`src/rtl/irq_pending_latch_pkg.sv`:
```
// Shared types and defaults for the interrupt pending latch.
package irq_pkg;

  localparam int N_LINES_DEF = 4;
  localparam int CNT_W_DEF   = 2;

  typedef logic [CNT_W_DEF-1:0]           irq_cnt_t;
  typedef logic [$clog2(N_LINES_DEF)-1:0] irq_idx_t;

  // Per-line counter action resolved from clr/inc/dec and the current count.
  typedef enum logic [2:0] {
    ACT_HOLD,
    ACT_CLR,
    ACT_INC,
    ACT_SAT,
    ACT_DEC,
    ACT_UNDER
  } cnt_act_e;

endpackage

```
`src/rtl/irq_pending_latch_if.sv`:
```
// Consumer-side bundle: ack handshake in, pending vector and ack error out.
interface irq_pending_latch_if
  import irq_pkg::*;
#(
  parameter int N_LINES = N_LINES_DEF
);

  localparam int IDX_W = $clog2(N_LINES);

  logic               ack_valid;
  logic [IDX_W-1:0]   ack_idx;
  logic               ack_err;
  logic [N_LINES-1:0] pending;
  logic               any_pend;

  modport master (
    output ack_valid,
    output ack_idx,
    input  ack_err,
    input  pending,
    input  any_pend
  );

  modport slave (
    input  ack_valid,
    input  ack_idx,
    output ack_err,
    output pending,
    output any_pend
  );

endinterface

```
`src/rtl/irq_pending_latch_line_counter.sv`:
```
// Saturating up/down counter for one interrupt line with sticky overflow.
module irq_line_counter
  import irq_pkg::*;
#(
  parameter int CNT_W = CNT_W_DEF
) (
  input  logic             clk,
  input  logic             rst_n,
  input  logic             clr,
  input  logic             inc,
  input  logic             dec,
  output logic [CNT_W-1:0] cnt,
  output logic             overflow,
  output logic             underflow
);

  localparam logic [CNT_W-1:0] CNT_MAX = '1;

  cnt_act_e act;

  always_comb begin
    act = ACT_HOLD;
    if (clr)              act = ACT_CLR;
    else if (inc && dec)  act = ACT_HOLD;
    else if (inc)         act = (cnt == CNT_MAX) ? ACT_SAT : ACT_INC;
    else if (dec)         act = (cnt == '0) ? ACT_UNDER : ACT_DEC;
  end

  assign underflow = (act == ACT_UNDER);

  always_ff @(posedge clk or negedge rst_n) begin
    if (!rst_n) begin
      cnt      <= '0;
      overflow <= 1'b0;
    end else begin
      case (act)
        ACT_CLR: begin
          cnt      <= '0;
          overflow <= 1'b0;
        end
        ACT_INC: cnt      <= cnt + 1'b1;
        ACT_SAT: overflow <= 1'b1;
        ACT_DEC: cnt      <= cnt - 1'b1;
        default: ;
      endcase
    end
  end

endmodule

```
`src/rtl/irq_pending_latch.sv`:
```
// Per-line pending counters feeding a masked pending vector to the priority encoder.
// Build option: define IRQ_EDGE_DETECT_EN to treat irq_in as level-type (rising-edge counted).
module irq_pending_latch
  import irq_pkg::*;
#(
  parameter int N_LINES = N_LINES_DEF,
  parameter int CNT_W   = CNT_W_DEF
) (
  input  logic                clk,
  input  logic                rst_n,
  input  logic [N_LINES-1:0]  irq_in,
  input  logic [N_LINES-1:0]  mask,
  input  logic                clr_all,
  output logic [N_LINES-1:0]  overflow,
  irq_pending_latch_if.slave  cons
);

  localparam int IDX_W = $clog2(N_LINES);
  localparam logic [IDX_W:0] N_LINES_EXT = (IDX_W+1)'(N_LINES);

  logic [N_LINES-1:0] req;
  logic [N_LINES-1:0] ack_hit;
  logic [N_LINES-1:0] underflow;
  logic [N_LINES-1:0] cnt_nz;
  logic [IDX_W:0]     idx_ext;
  logic               idx_bad;
  logic [N_LINES-1:0] pending_d;

`ifdef IRQ_EDGE_DETECT_EN
  logic [N_LINES-1:0] irq_q;

  always_ff @(posedge clk or negedge rst_n) begin
    if (!rst_n) irq_q <= '0;
    else        irq_q <= irq_in;
  end

  assign req = irq_in & ~irq_q;
`else
  assign req = irq_in;
`endif

  // Index is zero-extended so out-of-range acks are detectable for any N_LINES.
  assign idx_ext = {1'b0, cons.ack_idx};
  assign idx_bad = cons.ack_valid && (idx_ext >= N_LINES_EXT);

  always_comb begin
    ack_hit = '0;
    for (int unsigned i = 0; i < N_LINES; i++) begin
      ack_hit[i] = cons.ack_valid && (idx_ext == (IDX_W+1)'(i));
    end
  end

  for (genvar g = 0; g < N_LINES; g++) begin : g_line
    logic [CNT_W-1:0] cnt;

    irq_line_counter #(
      .CNT_W (CNT_W)
    ) u_cnt (
      .clk       (clk),
      .rst_n     (rst_n),
      .clr       (clr_all),
      .inc       (req[g]),
      .dec       (ack_hit[g]),
      .cnt       (cnt),
      .overflow  (overflow[g]),
      .underflow (underflow[g])
    );

    assign cnt_nz[g] = (cnt != '0);
  end

  assign pending_d = cnt_nz & mask;

  always_ff @(posedge clk or negedge rst_n) begin
    if (!rst_n) begin
      cons.pending  <= '0;
      cons.any_pend <= 1'b0;
      cons.ack_err  <= 1'b0;
    end else begin
      cons.pending  <= pending_d;
      cons.any_pend <= |pending_d;
      cons.ack_err  <= (|underflow) || (idx_bad && !clr_all);
    end
  end

endmodule
```
`src/flat_wrapper.sv`:
```
// flat-port wrapper written by rule: the top's interface ports become plain ports
module irq_pending_latch_flat import irq_pkg::*;
#(
  parameter int N_LINES = N_LINES_DEF,
  parameter int CNT_W   = CNT_W_DEF
)
  (clk, rst_n, irq_in, mask, clr_all, overflow, cons_ack_valid, cons_ack_idx, cons_ack_err, cons_pending, cons_any_pend);
  irq_pending_latch_if #(.N_LINES(N_LINES)) cons_i ();
  input  logic clk;
  input  logic rst_n;
  input  logic [N_LINES-1:0] irq_in;
  input  logic [N_LINES-1:0] mask;
  input  logic clr_all;
  output logic [N_LINES-1:0] overflow;
  input wire logic [$bits(cons_i.ack_valid)-1:0] cons_ack_valid;
  input wire logic [$bits(cons_i.ack_idx)-1:0] cons_ack_idx;
  output wire logic [$bits(cons_i.ack_err)-1:0] cons_ack_err;
  output wire logic [$bits(cons_i.pending)-1:0] cons_pending;
  output wire logic [$bits(cons_i.any_pend)-1:0] cons_any_pend;
  assign cons_i.ack_valid = cons_ack_valid;
  assign cons_i.ack_idx = cons_ack_idx;
  assign cons_ack_err = cons_i.ack_err;
  assign cons_pending = cons_i.pending;
  assign cons_any_pend = cons_i.any_pend;
  irq_pending_latch #(.N_LINES(N_LINES), .CNT_W(CNT_W)) u_core (.clk(clk), .rst_n(rst_n), .irq_in(irq_in), .mask(mask), .clr_all(clr_all), .overflow(overflow), .cons(cons_i));
endmodule
```
`config.mk`:
```
export PLATFORM = ihp-sg13g2
export DESIGN_NAME = irq_pending_latch_flat
export DESIGN_NICKNAME = d
export VERILOG_FILES = /design/src/rtl/irq_pending_latch_pkg.sv /design/src/rtl/irq_pending_latch_if.sv /design/src/rtl/irq_pending_latch_line_counter.sv /design/src/rtl/irq_pending_latch.sv /design/src/flat_wrapper.sv
export SDC_FILE = /design/constraint.sdc
export NUM_CORES = 1
export LEC_CHECK = 0
export ABC_AREA = 1
export BUFFER_PORTS_ARGS = -buffer_cell sg13g2_buf_2
export CAP_MARGIN = 20
export CORE_AREA = 24 24 87 90
export DETAILED_ROUTE_END_ITERATION = 7
export DIE_AREA = 0 0 111 114
export PLACE_DENSITY_LB_ADDON = 0.2
export SLEW_MARGIN = 10
export SYNTH_ARGS = -nofsm -noshare
export SYNTH_HDL_FRONTEND = slang
export SYNTH_HIERARCHICAL = 1
export SYNTH_SLANG_ARGS = --single-unit
```
`constraint.sdc`:
```
create_clock -name clk -period 1.7 [get_ports clk]
set_clock_uncertainty 0.05 [all_clocks]
set_input_delay 0 -clock clk [delete_from_list [all_inputs] [get_ports clk]]
set_output_delay 0 -clock clk [all_outputs]
set_load 0.02 [all_outputs]
```
# Yosys cells after proc, flatten, opt, wreduce, memory -nomap -nowiden

Index checks and enable logic that the tools add are counted.

Output and inout bits: 10
Memories: 0
Register bits after elaboration: 18
Bits in read-only memories: 0
Latch bits: 0
Word-level logic and storage cells: 111
Input bits: 14
Bits in writable memories: 0

Reductions and logical operators: 31
Multiply operators: 0
Div/mod/pow operators: 0
Equality and inequality tests: 27
Shift operators: 0
Order comparisons: 1
Muxes and demuxes: 32
Bitwise gates (word level): 1
$add $sub $neg: 8

Operator list:

| kind                                                                                | number |
|---|---|
| 3-bit two-way mux                                                                   | 16 |
| 3-bit by 2-bit equality test with 1-bit output, second input constant               | 8 |
| 3-bit equality test, second input constant                                          | 8 |
| 2-bit case mux with 3 select lines                                                  | 4 |
| 2-bit nonzero test                                                                  | 8 |
| 2-bit equality test, second input constant                                          | 6 |
| 3-bit by 1-bit equality test with 1-bit output, second input constant               | 4 |
| 3-bit nonzero test                                                                  | 4 |
| 1-bit logical AND                                                                   | 10 |
| 2-bit by 1-bit adder with 2-bit output, second input constant                       | 4 |
| 2-bit logical NOT                                                                   | 4 |
| 1-bit two-way mux                                                                   | 8 |
| 1-bit case mux with 2 select lines                                                  | 4 |
| 4-bit OR reduction                                                                  | 2 |
| 2-bit by 1-bit subtractor with 2-bit output, second input constant                  | 4 |
| 4-bit AND                                                                           | 1 |
| 2-bit by 3-bit greater-or-equal comparator with 1-bit output, second input constant | 1 |
| 3-bit logical NOT                                                                   | 1 |
| 2-bit by 1-bit equality test with 1-bit output, second input constant               | 1 |
| 1-bit logical NOT                                                                   | 1 |
| 1-bit logical OR                                                                    | 1 |

# Longest topological paths before layout

Gate-level depths: netlist of run 1.

Depth after elaboration: 9
Depth in mapped cells: 10
Depth with buffers taken out: 10

# Hierarchy

The synthesis of run 1 kept the hierarchy.

By module, submodules not included:

| module            | times used | area an instance (um^2) | cells each | seq. area each (um^2) |
|---|---|---|---|---|
| irq_line_counter  | 4          | 388.3                   | 33         | 147.0 |
| irq_pending_latch | 1          | 495.3                   | 27         | 293.9 |

# Worst setup path before layout of run 1

Ideal clock, no wire load.

Kind: input-to-reg
From: input port cons_ack_valid
To: register u_core.g_line[1].u_cnt.cnt[1]
Arrival: 0.594 ns
Path buffers: 0
Setup time: 0.117 ns
Required time: 1.533 ns
Stages: 8
Path slack: 0.939 ns
Cell sequence: inv_1 -> nor3_1 -> nand3_1 -> nand2_2 -> nand2_2 -> inv_2 -> nand2_1 -> nand2_1

Longest elaborated chain between the ends: 7
Elaborated cells on any way between the ends: 11
Those cells by class: eq/ne (3); mux (5); reduce/logical (3)

RTL lines:

| item                                                                            | line                                 | RTL |
|---|---|---|
| start: declaration                                                              | flat_wrapper.sv:15                   | `input wire logic [$bits(cons_i.ack_valid)-1:0] cons_ack_valid;` |
| 1-bit logical AND *                                                             | irq_pending_latch.sv:49              | `ack_hit[i] = cons.ack_valid && (idx_ext == (IDX_W+1)'(i));` |
| via u_core.ack_hit[1]                                                           | irq_pending_latch.sv:22              | `logic [N_LINES-1:0] ack_hit;` |
| 3-bit two-way mux                                                               | irq_pending_latch_line_counter.sv:26 | `else if (dec) act = (cnt == '0) ? ACT_UNDER : ACT_DEC;` |
| 3-bit two-way mux                                                               | irq_pending_latch_line_counter.sv:25 | `else if (inc) act = (cnt == CNT_MAX) ? ACT_SAT : ACT_INC;` |
| 3-bit two-way mux *                                                             | irq_pending_latch_line_counter.sv:24 | `else if (inc && dec) act = ACT_HOLD;` |
| 3-bit two-way mux *                                                             | irq_pending_latch_line_counter.sv:23 | `if (clr) act = ACT_CLR;` |
| 3-bit equality test (tied with other cells)                                     | irq_pending_latch_line_counter.sv:36 | `case (act)` |
| 2-bit case mux with 3 select lines / 3-bit nonzero test (equally long branches) | --                                   |  |
| end signal: assignment                                                          | irq_pending_latch_line_counter.sv:41 | `ACT_INC: cnt <= cnt + 1'b1;` |
| end signal: assignment                                                          | irq_pending_latch_line_counter.sv:43 | `ACT_DEC: cnt <= cnt - 1'b1;` |
| end: declaration                                                                | irq_pending_latch_line_counter.sv:12 | `output logic [CNT_W-1:0] cnt,` |

Mark *: on every way through the listed nets, which the timed path passes. The rest lies on a longest branch.
A chain may end at the register's enable or synchronous reset.

# Final worst setup path of run 1

From: input port clr_all
To: register u_core.g_line[3].u_cnt.cnt[1]

Longest elaborated chain between the ends: 3
Elaborated cells on any way between the ends: 6
Those cells by class: eq/ne (3); mux (2); reduce/logical (1)

RTL lines:

| item                                                                            | line                                 | RTL |
|---|---|---|
| start: declaration                                                              | flat_wrapper.sv:13                   | `input logic clr_all;` |
| 3-bit two-way mux *                                                             | irq_pending_latch_line_counter.sv:23 |  |
| 3-bit equality test (tied with other cells)                                     | irq_pending_latch_line_counter.sv:36 |  |
| 2-bit case mux with 3 select lines / 3-bit nonzero test (equally long branches) | --                                   |  |
| end signal: assignment                                                          | irq_pending_latch_line_counter.sv:41 |  |
| end signal: assignment                                                          | irq_pending_latch_line_counter.sv:43 |  |
| end: declaration                                                                | irq_pending_latch_line_counter.sv:12 |  |

Every way passes the cells marked *; elsewhere a longest branch is shown, timed or not.

==> flow_metrics.env, run 1 <==
export IMPL_outcome="complete, no violations"
export IMPL_worst_pin_slew_ns=0.252
export IMPL_synthesized_instance_count=159
export IMPL_clock_sinks=18
export IMPL_leakagePower_nw=97.9
export IMPL_worstSetupStartpointType="input pin"
export IMPL_flow_area_growth_from_synthesis_pct=18.4
export IMPL_floorplan_initialDensity_pct=53.9
export IMPL_drt_initial_drc_count=28
export IMPL_synth_net_count=173
export IMPL_postSynthAreaPerCell_um2=12.9
export IMPL_setup_viol=0
export IMPL_gp_routability_congestion=0.495
export IMPL_hold_path_class="in2reg"
export IMPL_worst_path_max_fanout=8
export IMPL_inserted_clock_buffers=5
export IMPL_ctsLongestPathBuffers=2
export IMPL_drcViolationCount=0
export IMPL_post_route_min_period_ns=0.960
export IMPL_finish_net_count=211
export IMPL_cts_setup_buffers=0
export IMPL_cts_hold_repair_buffers=6
export IMPL_place_hpwl_um=2920
export IMPL_avgViaCountPerCell=4.93
export IMPL_synthDominantAreaCellType="sg13g2_dfrbpq_1"
export IMPL_fp_coreArea_um2=3800
export IMPL_layout_drive_gt1_share_pct=34.0
export IMPL_floorplan_rows=16
export IMPL_count_of_nets_left_with_antenna_violations_after_detail_routing=0
export IMPL_global_route_wire_length_before_repair_um=6010
export IMPL_timing_max_cap_violations=0
export IMPL_drv_fanout=0
export IMPL_unrepaired_setup_endpoints_after_global_routing="false"
export IMPL_final_max_slew_violation_count=0
export IMPL_yosys_warns=8
export IMPL_clkLatencyLatePin_ns=0.20
export IMPL_timing_hold_violations_final=0
export IMPL_clock_tree_htree_level_count=2
export IMPL_grt_util_all_layers_pct=4.32
export IMPL_antenna_diode_count=0
export IMPL_grt_max_degree=9
export IMPL_die_width_um=111
export IMPL_worst_setup_path_end_kind="flip-flop"
export IMPL_port_buffers=23
export IMPL_setup_total_negative_slack_ns=0
export IMPL_postSynthRegisterBits=18
export IMPL_routed_wl_um=3550
export IMPL_mostFrequentLayoutCell="sg13g2_nand2_1"
export IMPL_hold_ws_ns=0.0212
export IMPL_cts_tree="done"
export IMPL_vdd_ir_drop_max_v=0.00410
export IMPL_synth_lib_cells_used_distinct=13
export IMPL_floorplan_die_area_um2=12700
export IMPL_criticalPathCategory="in2reg"
export IMPL_tapCellCount=0
export IMPL_cts_root_buffer_cell="sg13g2_buf_2"
export IMPL_synth_area_um2=2050
export IMPL_post_route_period_util_pct=56.5
export IMPL_antenna_found_initial=0
export IMPL_routed_via_count=971
export IMPL_die_h_um=114
export IMPL_power_density_cell_area_nw_per_um2=404
export IMPL_global_route_overflow_total=0
export IMPL_worst_setup_hold_path_clk_slew_ns=0.06
export IMPL_yosysSeqAreaShare_pct=43.0
export IMPL_post_cts_resized=0
export IMPL_first_global_vias=1037
export IMPL_ys_top_cells_by_area="sg13g2_dfrbpq_1 43%, sg13g2_nand2_1 13%, sg13g2_nor2_2 7.4%, sg13g2_inv_1 7.2%, sg13g2_nand3_1 7.1%"
export IMPL_routed_wire_length_per_instance_um=18.0
export IMPL_max_slew_margin_pct=89.9
export IMPL_drtPass1Iterations=3
export IMPL_synth_top_cell_area_share_pct=43.0
export IMPL_layout_common_cells="37 x sg13g2_nand2_1, 29 x sg13g2_inv_1, 28 x sg13g2_buf_2"
export IMPL_critical_path_required_ns=1.73
export IMPL_ios=24
export IMPL_clock_fmax_mhz=1040
export IMPL_critical_path_arrival_ns=0.99
-- area by class of cell --
| cell class | instances | area [µm²] |
|---|---|---|
| fill | 217 | 1380 |
| multi-input combinational | 102 | 918 |
| sequential | 18 | 882 |
| timing repair buffer | 31 | 321 |
| inverter | 39 | 249 |
| clock buffer | 5 | 45.4 |
| clock inverter | 2 | 10.9 |
-- synthesized netlist by cell type --
library cell and number:
sg13g2_inv_1 27, sg13g2_a21oi_1 4, sg13g2_dfrbpq_1 18, sg13g2_nor2_1 10, sg13g2_xor2_1 4, sg13g2_nand3_1 16, sg13g2_inv_4 4, sg13g2_nor2b_2 4
sg13g2_nor3_1 4, sg13g2_nand2_2 9, sg13g2_inv_2 8, sg13g2_nor2_2 14, sg13g2_nand2_1 37
-- flip-flops by register name (all words and copies together), names as in the netlist --
register,count
u_core/g_line.u_cnt/cnt,8
u_core/cons.pending,4
u_core/g_line.u_cnt/overflow,4
u_core/cons.ack_err,1
u_core/cons.any_pend,1
-- per-stage QoR --
stage                     cell area [µm²]  total power, W  worst slack (ns)  cells  util, %
after detailed placement             2270        0.000821             0.728    184     59.7
after global routing                 2430         0.00103             0.677    197     63.8
after CTS                            2430        0.000984             0.741    197     63.8
after global placement               2270        0.000814             0.757    184     59.7
final                                2430        0.000979             0.740    197     63.8
after floorplan                      2050        0.000763             0.939    159        -
-- report_power, final --
group	switching, W	internal [W]
Clock	0.0000997	0.0000621
Sequential	0.0000207	0.000628
Combinational	0.0000954	0.0000738
Total	0.000216	0.000763
-- critical path, cell delays in order --
cell,delay [ns]
sg13g2_dlygate4sd3_1,0.36
sg13g2_buf_2,0.16
sg13g2_inv_4,0.05
sg13g2_nand3_1,0.16
sg13g2_nand2_2,0.06
sg13g2_nand2_2,0.07
sg13g2_inv_2,0.04
sg13g2_nand2_1,0.05
sg13g2_nand2_1,0.04
-- routing by layer --
metal   track usage, %  up-vias  wire length, µm  share of wire (%)
Metal4               0        0                0                  0
Metal2            11.1      413             2040                 57
Metal5               0        -                0                  0
Metal3            6.76        0             1510                 43
Metal1               -      558                -                  -
-- cells by family after synthesis --
kind of cell    synth area share [%]
compound gates                  1.77
xor+xnor                        2.83
buf+inv                         12.1
flops                           43.0
simple gates                    40.2
-- final timing paths --
path,endpoint,slack [ns],cells after the start,startpoint
min in group asynchronous,u_core/g_line[2].u_cnt/overflow$_DFFE_PN0P_,0.31,2,rst_n
max reg2reg,u_core/g_line[1].u_cnt/cnt[1]$_DFFE_PN0P_,0.86,7,u_core/g_line[1].u_cnt/cnt[0]$_DFFE_PN0P_
max,u_core/g_line[3].u_cnt/cnt[1]$_DFFE_PN0P_,0.74,9,clr_all
max in group asynchronous,u_core/g_line[1].u_cnt/cnt[1]$_DFFE_PN0P_,0.99,3,rst_n
min,u_core/g_line[1].u_cnt/overflow$_DFFE_PN0P_,0.02,5,irq_in[1]
min reg2reg,u_core/g_line[1].u_cnt/overflow$_DFFE_PN0P_,0.24,2,u_core/g_line[1].u_cnt/overflow$_DFFE_PN0P_
No activity file was read; power rests on OpenSTA's default activity.
==> run 2: changes to the inputs <==
CORE_AREA = not set   (was 24 24 87 90)
CORE_MARGIN = 24   (was not set)
CORE_UTILIZATION = 50   (was not set)
DIE_AREA = not set   (was 0 0 111 114)
clock period = 0.8 ns   (was 1.7 ns; I/O delays follow)
==> flow_metrics.env, run 2 (synthesized netlist as in run 1, its figures left out) <==
export IMPL_clkLatencyLatePin_ns=0.19
export IMPL_critical_path_required_ns=0.83
export IMPL_place_hpwl_um=3130
export IMPL_regMostFlops="u_core/g_line.u_cnt/cnt"
export IMPL_ctsLongestPathBuffers=2
export IMPL_termination_of_the_worst_setup_path="u_core/g_line[0].u_cnt/cnt[1]$_DFFE_PN0P_"
export IMPL_setup_total_negative_slack_ns=-0.0434
export IMPL_power_share_switching_pct=23.3
export IMPL_reg_largest_list="u_core/g_line.u_cnt/cnt (8), u_core/cons.pending (4), u_core/g_line.u_cnt/overflow (4)"
export IMPL_unrepaired_setup_endpoints_after_global_routing="true"
export IMPL_critPathLaunch="u_core/g_line[0].u_cnt/cnt[1]$_DFFE_PN0P_"
export IMPL_worst_setup_hold_path_clk_slew_ns=0.06
export IMPL_power_share_sequential_pct=63.4
export IMPL_failing_checks="setup timing"
export IMPL_die_h_um=112
export IMPL_antenna_diode_count=0
export IMPL_drtPass1Iterations=4
export IMPL_reg2reg_depth=6
export IMPL_timing_max_cap_violations=0
export IMPL_global_route_overflow_total=0
export IMPL_final_max_slew_violation_count=0
export IMPL_grt_util_all_layers_pct=4.67
export IMPL_count_of_nets_left_with_antenna_violations_after_detail_routing=0
export IMPL_avgViaCountPerCell=5.08
export IMPL_tapCellCount=0
export IMPL_r2r_end="u_core/g_line[0].u_cnt/cnt[1]$_DFFE_PN0P_"
export IMPL_number_of_instances_in_the_placed_design=198
export IMPL_finalPower_w=0.00220
export IMPL_cts_root_buffer_cell="sg13g2_buf_2"
export IMPL_clock_fmax_mhz=1220
export IMPL_fillerInstances=189
export IMPL_die_width_um=112
export IMPL_instances_no_fill=224
export IMPL_worst_setup_path_end_kind="flip-flop"
export IMPL_slowest_stage="sg13g2_dfrbpq_2"
export IMPL_critical_path_arrival_ns=0.84
export IMPL_routed_wl_um=4440
export IMPL_first_global_vias=1096
export IMPL_post_route_period_util_pct=102
export IMPL_layout_drive_gt1_share_pct=50.0
export IMPL_floorplan_die_area_um2=12500
export IMPL_clock_tree_htree_level_count=2
export IMPL_worst_pin_slew_ns=0.218
export IMPL_criticalPathCategory="reg2reg"
export IMPL_fp_coreArea_um2=3860
export IMPL_cts_tree="done"
export IMPL_port_buffers=23
export IMPL_timing_rr_start="u_core/g_line[0].u_cnt/cnt[1]$_DFFE_PN0P_"
export IMPL_gp_routability_congestion=0.497
export IMPL_leakagePower_nw=87.4
export IMPL_finish_net_count=238
export IMPL_grt_max_degree=9
export IMPL_finalCoreUtilization_pct=71.7
export IMPL_worst_r2r_setup_slack_ns=-0.02
export IMPL_floorplan_rows=16
export IMPL_timing_hold_violations_final=0
export IMPL_floorplan_initialDensity_pct=53.1
export IMPL_setup_viol=4
export IMPL_final_critical_path_setup_slack_ns=-0.0169
export IMPL_largest_reg_flops=8
export IMPL_drt_initial_drc_count=103
export IMPL_flow_area_growth_from_synthesis_pct=35.2
export IMPL_global_route_wire_length_before_repair_um=6430
export IMPL_power_density_cell_area_nw_per_um2=796
export IMPL_vdd_ir_drop_max_v=0.0121
export IMPL_layout_common_cells="32 x sg13g2_buf_2, 26 x sg13g2_nand2_2, 24 x sg13g2_buf_1"
export IMPL_worstSetupStartpointType="flip-flop"
export IMPL_mostFrequentLayoutCell="sg13g2_buf_2"
export IMPL_ios=24
export IMPL_post_route_min_period_ns=0.817
export IMPL_outcome="complete, but fails checks"
export IMPL_cpPeakStageDelay_ns=0.21
export IMPL_drv_fanout=0
export IMPL_worst_path_max_fanout=4
export IMPL_routed_via_count=1137
export IMPL_cp_cell_sequence="inv_1, nand2_2, nand2_1, xor2_1, nand2_2, nand2_1"
export IMPL_clock_sinks=18
export IMPL_max_slew_margin_pct=91.3
export IMPL_hold_path_class="in2reg"
export IMPL_antenna_found_initial=0
export IMPL_inserted_clock_buffers=5
export IMPL_drcViolationCount=0
export IMPL_clockPowerShare_pct=15.1
export IMPL_routed_wire_length_per_instance_um=19.8
export IMPL_switching_power_w=0.000513
export IMPL_internal_power_w=0.00169
export IMPL_comb_power_share_pct=21.5
-- run 2: changes by cell type in the layout (fill, tap and decap cells not counted), sizes merged --
cell         delta
dlygate4sd3     +1
buf            +26
-- run 2: timing repair --
item | in CTS | in global routing
gates resized for setup | 12 | 30
hold buffers | 5 | 2
setup buffers | 0 | 12
setup endpoints to repair | 7 | 9
pin swaps | 0 | 16
hold endpoints to repair | 8 | 3
-- run 2: power groups by stage --
stage / logic (W) / registers, W / clock network (W)
floorplan: 0.000205 / 0.00142 / 0
global placement: 0.000357 / 0.00139 / 0
detailed placement: 0.000373 / 0.00140 / 0
CTS: 0.000398 / 0.00139 / 0.000341
global route: 0.000522 / 0.00141 / 0.000385
finish: 0.000473 / 0.00140 / 0.000333
-- run 2: worst min-delay path by stage --
stage	startpoint	end	slack [ns]	cells after the start
after floorplan	clr_all	u_core/g_line[0].u_cnt/overflow$_DFFE_PN0P_	0.006	1
after global placement	mask[2]	u_core/cons.pending[2]$_DFF_PN0_	0.13	2
final	irq_in[3]	u_core/g_line[3].u_cnt/overflow$_DFFE_PN0P_	0.03	5
after CTS	clr_all	u_core/g_line[0].u_cnt/overflow$_DFFE_PN0P_	0.01	2
after detailed placement	mask[3]	u_core/cons.pending[3]$_DFF_PN0_	0.13	2
after global routing	irq_in[0]	u_core/g_line[0].u_cnt/overflow$_DFFE_PN0P_	0.007	5
-- run 2: per-stage QoR --
stage / hold WS [ns] / cell area [µm²] / setup slack [ns]
after floorplan: 0.00585 / 2050 / 0.0387
after global placement: 0.126 / 2380 / -0.108
after detailed placement: 0.126 / 2380 / -0.170
after CTS: 0.0110 / 2550 / 0.000730
after global routing: 0.00689 / 2770 / -0.0573
final: 0.0287 / 2770 / -0.0169
-- run 2: final cells by class --
| type | count | area, µm² | area share, % |
|---|---|---|---|
| sequential | 18 | 896 | 32.4 |
| clock inverter | 2 | 10.9 | 0.393 |
| inverter | 39 | 267 | 9.63 |
| clock buffer | 5 | 45.4 | 1.64 |
| multi-input combinational | 102 | 1020 | 36.7 |
| timing repair buffer | 58 | 533 | 19.3 |
-- run 2: metal layers --
layer   routed length (µm)  GRT usage (%)  up-vias
Metal1                   -              -      614
Metal2                2550           12.3      486
Metal3                1650           7.02       37
Metal4                 241              0        0
Metal5                   0              0        -
-- run 2: worst max-delay path: cells and delay by family, from the launching register on --
family,cells,cell delay (ns)
flip-flops,1,0.21
XOR/XNOR,1,0.14
AND/OR/NAND/NOR,4,0.24
buffers and inverters,1,0.06
==> run 3: changes to the inputs <==
MAX_ROUTING_LAYER = Metal4   (was not set)
==> flow_metrics.env, run 3 (synthesized netlist as in run 1, its figures left out) <==
export IMPL_hold_path_class="in2reg"
export IMPL_worst_setup_hold_path_clk_slew_ns=0.06
export IMPL_worst_r2r_setup_slack_ns=-0.01
export IMPL_hold_ws_ns=0.0130
export IMPL_die_width_um=112
export IMPL_finish_net_count=235
export IMPL_ctsLongestPathBuffers=2
export IMPL_critPathLaunch="u_core/g_line[0].u_cnt/cnt[1]$_DFFE_PN0P_"
export IMPL_critical_path_arrival_ns=0.84
export IMPL_routed_wl_metal4_um=160
export IMPL_wire_length_on_metal3_um=1600
export IMPL_critical_path_required_ns=0.83
export IMPL_clock_sinks=18
export IMPL_termination_of_the_worst_setup_path="u_core/g_line[0].u_cnt/cnt[1]$_DFFE_PN0P_"
export IMPL_timing_rr_start="u_core/g_line[0].u_cnt/cnt[1]$_DFFE_PN0P_"
export IMPL_clock_fmax_mhz=1230
export IMPL_worst_pin_slew_ns=0.225
export IMPL_vdd_ir_drop_max_v=0.0103
export IMPL_drt_initial_drc_count=70
export IMPL_routed_wire_length_per_instance_um=19.0
export IMPL_cts_tree="done"
export IMPL_clock_tree_htree_level_count=2
export IMPL_inserted_clock_buffers=5
export IMPL_drv_fanout=0
export IMPL_cts_root_buffer_cell="sg13g2_buf_2"
export IMPL_clkLatencyLatePin_ns=0.19
export IMPL_top_signal_layer_used="Metal4"
export IMPL_drcViolationCount=0
export IMPL_r2r_end="u_core/g_line[0].u_cnt/cnt[1]$_DFFE_PN0P_"
export IMPL_layout_drive_gt1_share_pct=49.8
export IMPL_worst_path_max_fanout=4
export IMPL_mostFrequentLayoutCell="sg13g2_buf_2"
export IMPL_criticalPathCategory="reg2reg"
export IMPL_floorplan_initialDensity_pct=53.1
export IMPL_failing_checks="setup timing"
export IMPL_routed_wl_um=4190
export IMPL_post_place_setup_slack_ns=-0.170
export IMPL_global_route_overflow_total=0
export IMPL_timing_max_cap_violations=0
export IMPL_ios=24
export IMPL_finalCoreUtilization_pct=70.6
export IMPL_drtPass1Iterations=4
export IMPL_worstSetupStartpointType="flip-flop"
export IMPL_die_h_um=112
export IMPL_finalPower_w=0.00218
export IMPL_floorplan_die_area_um2=12500
export IMPL_worst_setup_path_end_kind="flip-flop"
export IMPL_timing_hold_violations_final=0
export IMPL_flow_area_growth_from_synthesis_pct=33.0
export IMPL_unrepaired_setup_endpoints_after_global_routing="true"
export IMPL_port_buffers=23
export IMPL_tapCellCount=0
export IMPL_gp_routability_congestion=0.612
export IMPL_grt_util_all_layers_pct=6.50
export IMPL_final_max_slew_violation_count=0
export IMPL_grt_max_degree=9
export IMPL_avgViaCountPerCell=5.10
export IMPL_largest_reg_flops=8
export IMPL_first_global_vias=1101
export IMPL_outcome="complete, but fails checks"
export IMPL_power_density_cell_area_nw_per_um2=800
export IMPL_antenna_found_initial=0
export IMPL_post_route_min_period_ns=0.812
export IMPL_global_route_wire_length_before_repair_um=6450
export IMPL_regMostFlops="u_core/g_line.u_cnt/cnt"
export IMPL_reg2reg_depth=7
export IMPL_place_hpwl_um=3130
export IMPL_floorplan_rows=16
export IMPL_max_slew_margin_pct=91.0
export IMPL_metal2Wirelength_um=2430
export IMPL_fp_coreArea_um2=3860
export IMPL_routed_via_count=1128
export IMPL_reg_largest_list="u_core/g_line.u_cnt/cnt (8), u_core/cons.pending (4), u_core/g_line.u_cnt/overflow (4)"
export IMPL_final_critical_path_setup_slack_ns=-0.0116
export IMPL_leakagePower_nw=89.5
export IMPL_post_route_period_util_pct=101
export IMPL_count_of_nets_left_with_antenna_violations_after_detail_routing=0
export IMPL_setup_viol=3
export IMPL_antenna_diode_count=0
export IMPL_layout_common_cells="32 x sg13g2_buf_2, 24 x sg13g2_nand2_1, 23 x sg13g2_buf_1"
export IMPL_setup_total_negative_slack_ns=-0.0215
-- run 3: power by group --
part | internal (W) | switching [W]
Sequential | 0.00135 | 0.0000493
Clock | 0.000132 | 0.000199
Combinational | 0.000201 | 0.000251
-- run 3: routing by layer --
| metal | GRT usage [%] | up-vias |
|---|---|---|
| Metal5 | - | - |
| Metal4 | 0 | 0 |
| Metal3 | 7.13 | 34 |
| Metal2 | 12.2 | 485 |
| Metal1 | - | 609 |
-- run 3: how the worst min path moves through the flow --
stage / startpoint / to / slack (ns) / cells past startpoint
6_report: clr_all / u_core/g_line[0].u_cnt/overflow$_DFFE_PN0P_ / 0.01 / 2
5_1_grt: clr_all / u_core/g_line[0].u_cnt/overflow$_DFFE_PN0P_ / 0.0007 / 2
4_1_cts: clr_all / u_core/g_line[0].u_cnt/overflow$_DFFE_PN0P_ / 0.01 / 2
3_5_place_dp: mask[3] / u_core/cons.pending[3]$_DFF_PN0_ / 0.13 / 2
3_3_place_gp: mask[2] / u_core/cons.pending[2]$_DFF_PN0_ / 0.13 / 2
2_1_floorplan: clr_all / u_core/g_line[0].u_cnt/overflow$_DFFE_PN0P_ / 0.006 / 1
-- run 3: cell type report --
cell class,instances,area [µm²]
Timing Repair Buffer,55,494
Inverter,39,272
Clock buffer,5,45.4
Clock inverter,2,10.9
Fill cell,191,1140
Sequential cell,18,896
Multi-Input combinational cell,102,1010
-- run 3: worst max-delay path: stages (launching register included) --
cell and delay, ns:
sg13g2_dfrbpq_2 0.22, sg13g2_inv_1 0.06, sg13g2_nand2_2 0.07, sg13g2_nor2_2 0.07
sg13g2_nor2_2 0.04, sg13g2_nand2_2 0.05, sg13g2_nand3_1 0.10, sg13g2_nand2_1 0.05
-- run 3: repair_timing --
action	CTS	global route
hold buffers	5	0
setup buffers	0	11
setup endpoints to repair	7	9
pin swaps	0	11
gates resized for setup	12	29
endpoints found under the hold margin	8	0
-- run 3: through the flow --
stage                     cells  cell area, µm²
final                       221            2730
after floorplan             159            2050
after global placement      198            2380
after CTS                   210            2550
after detailed placement    198            2380
after global routing        221            2730
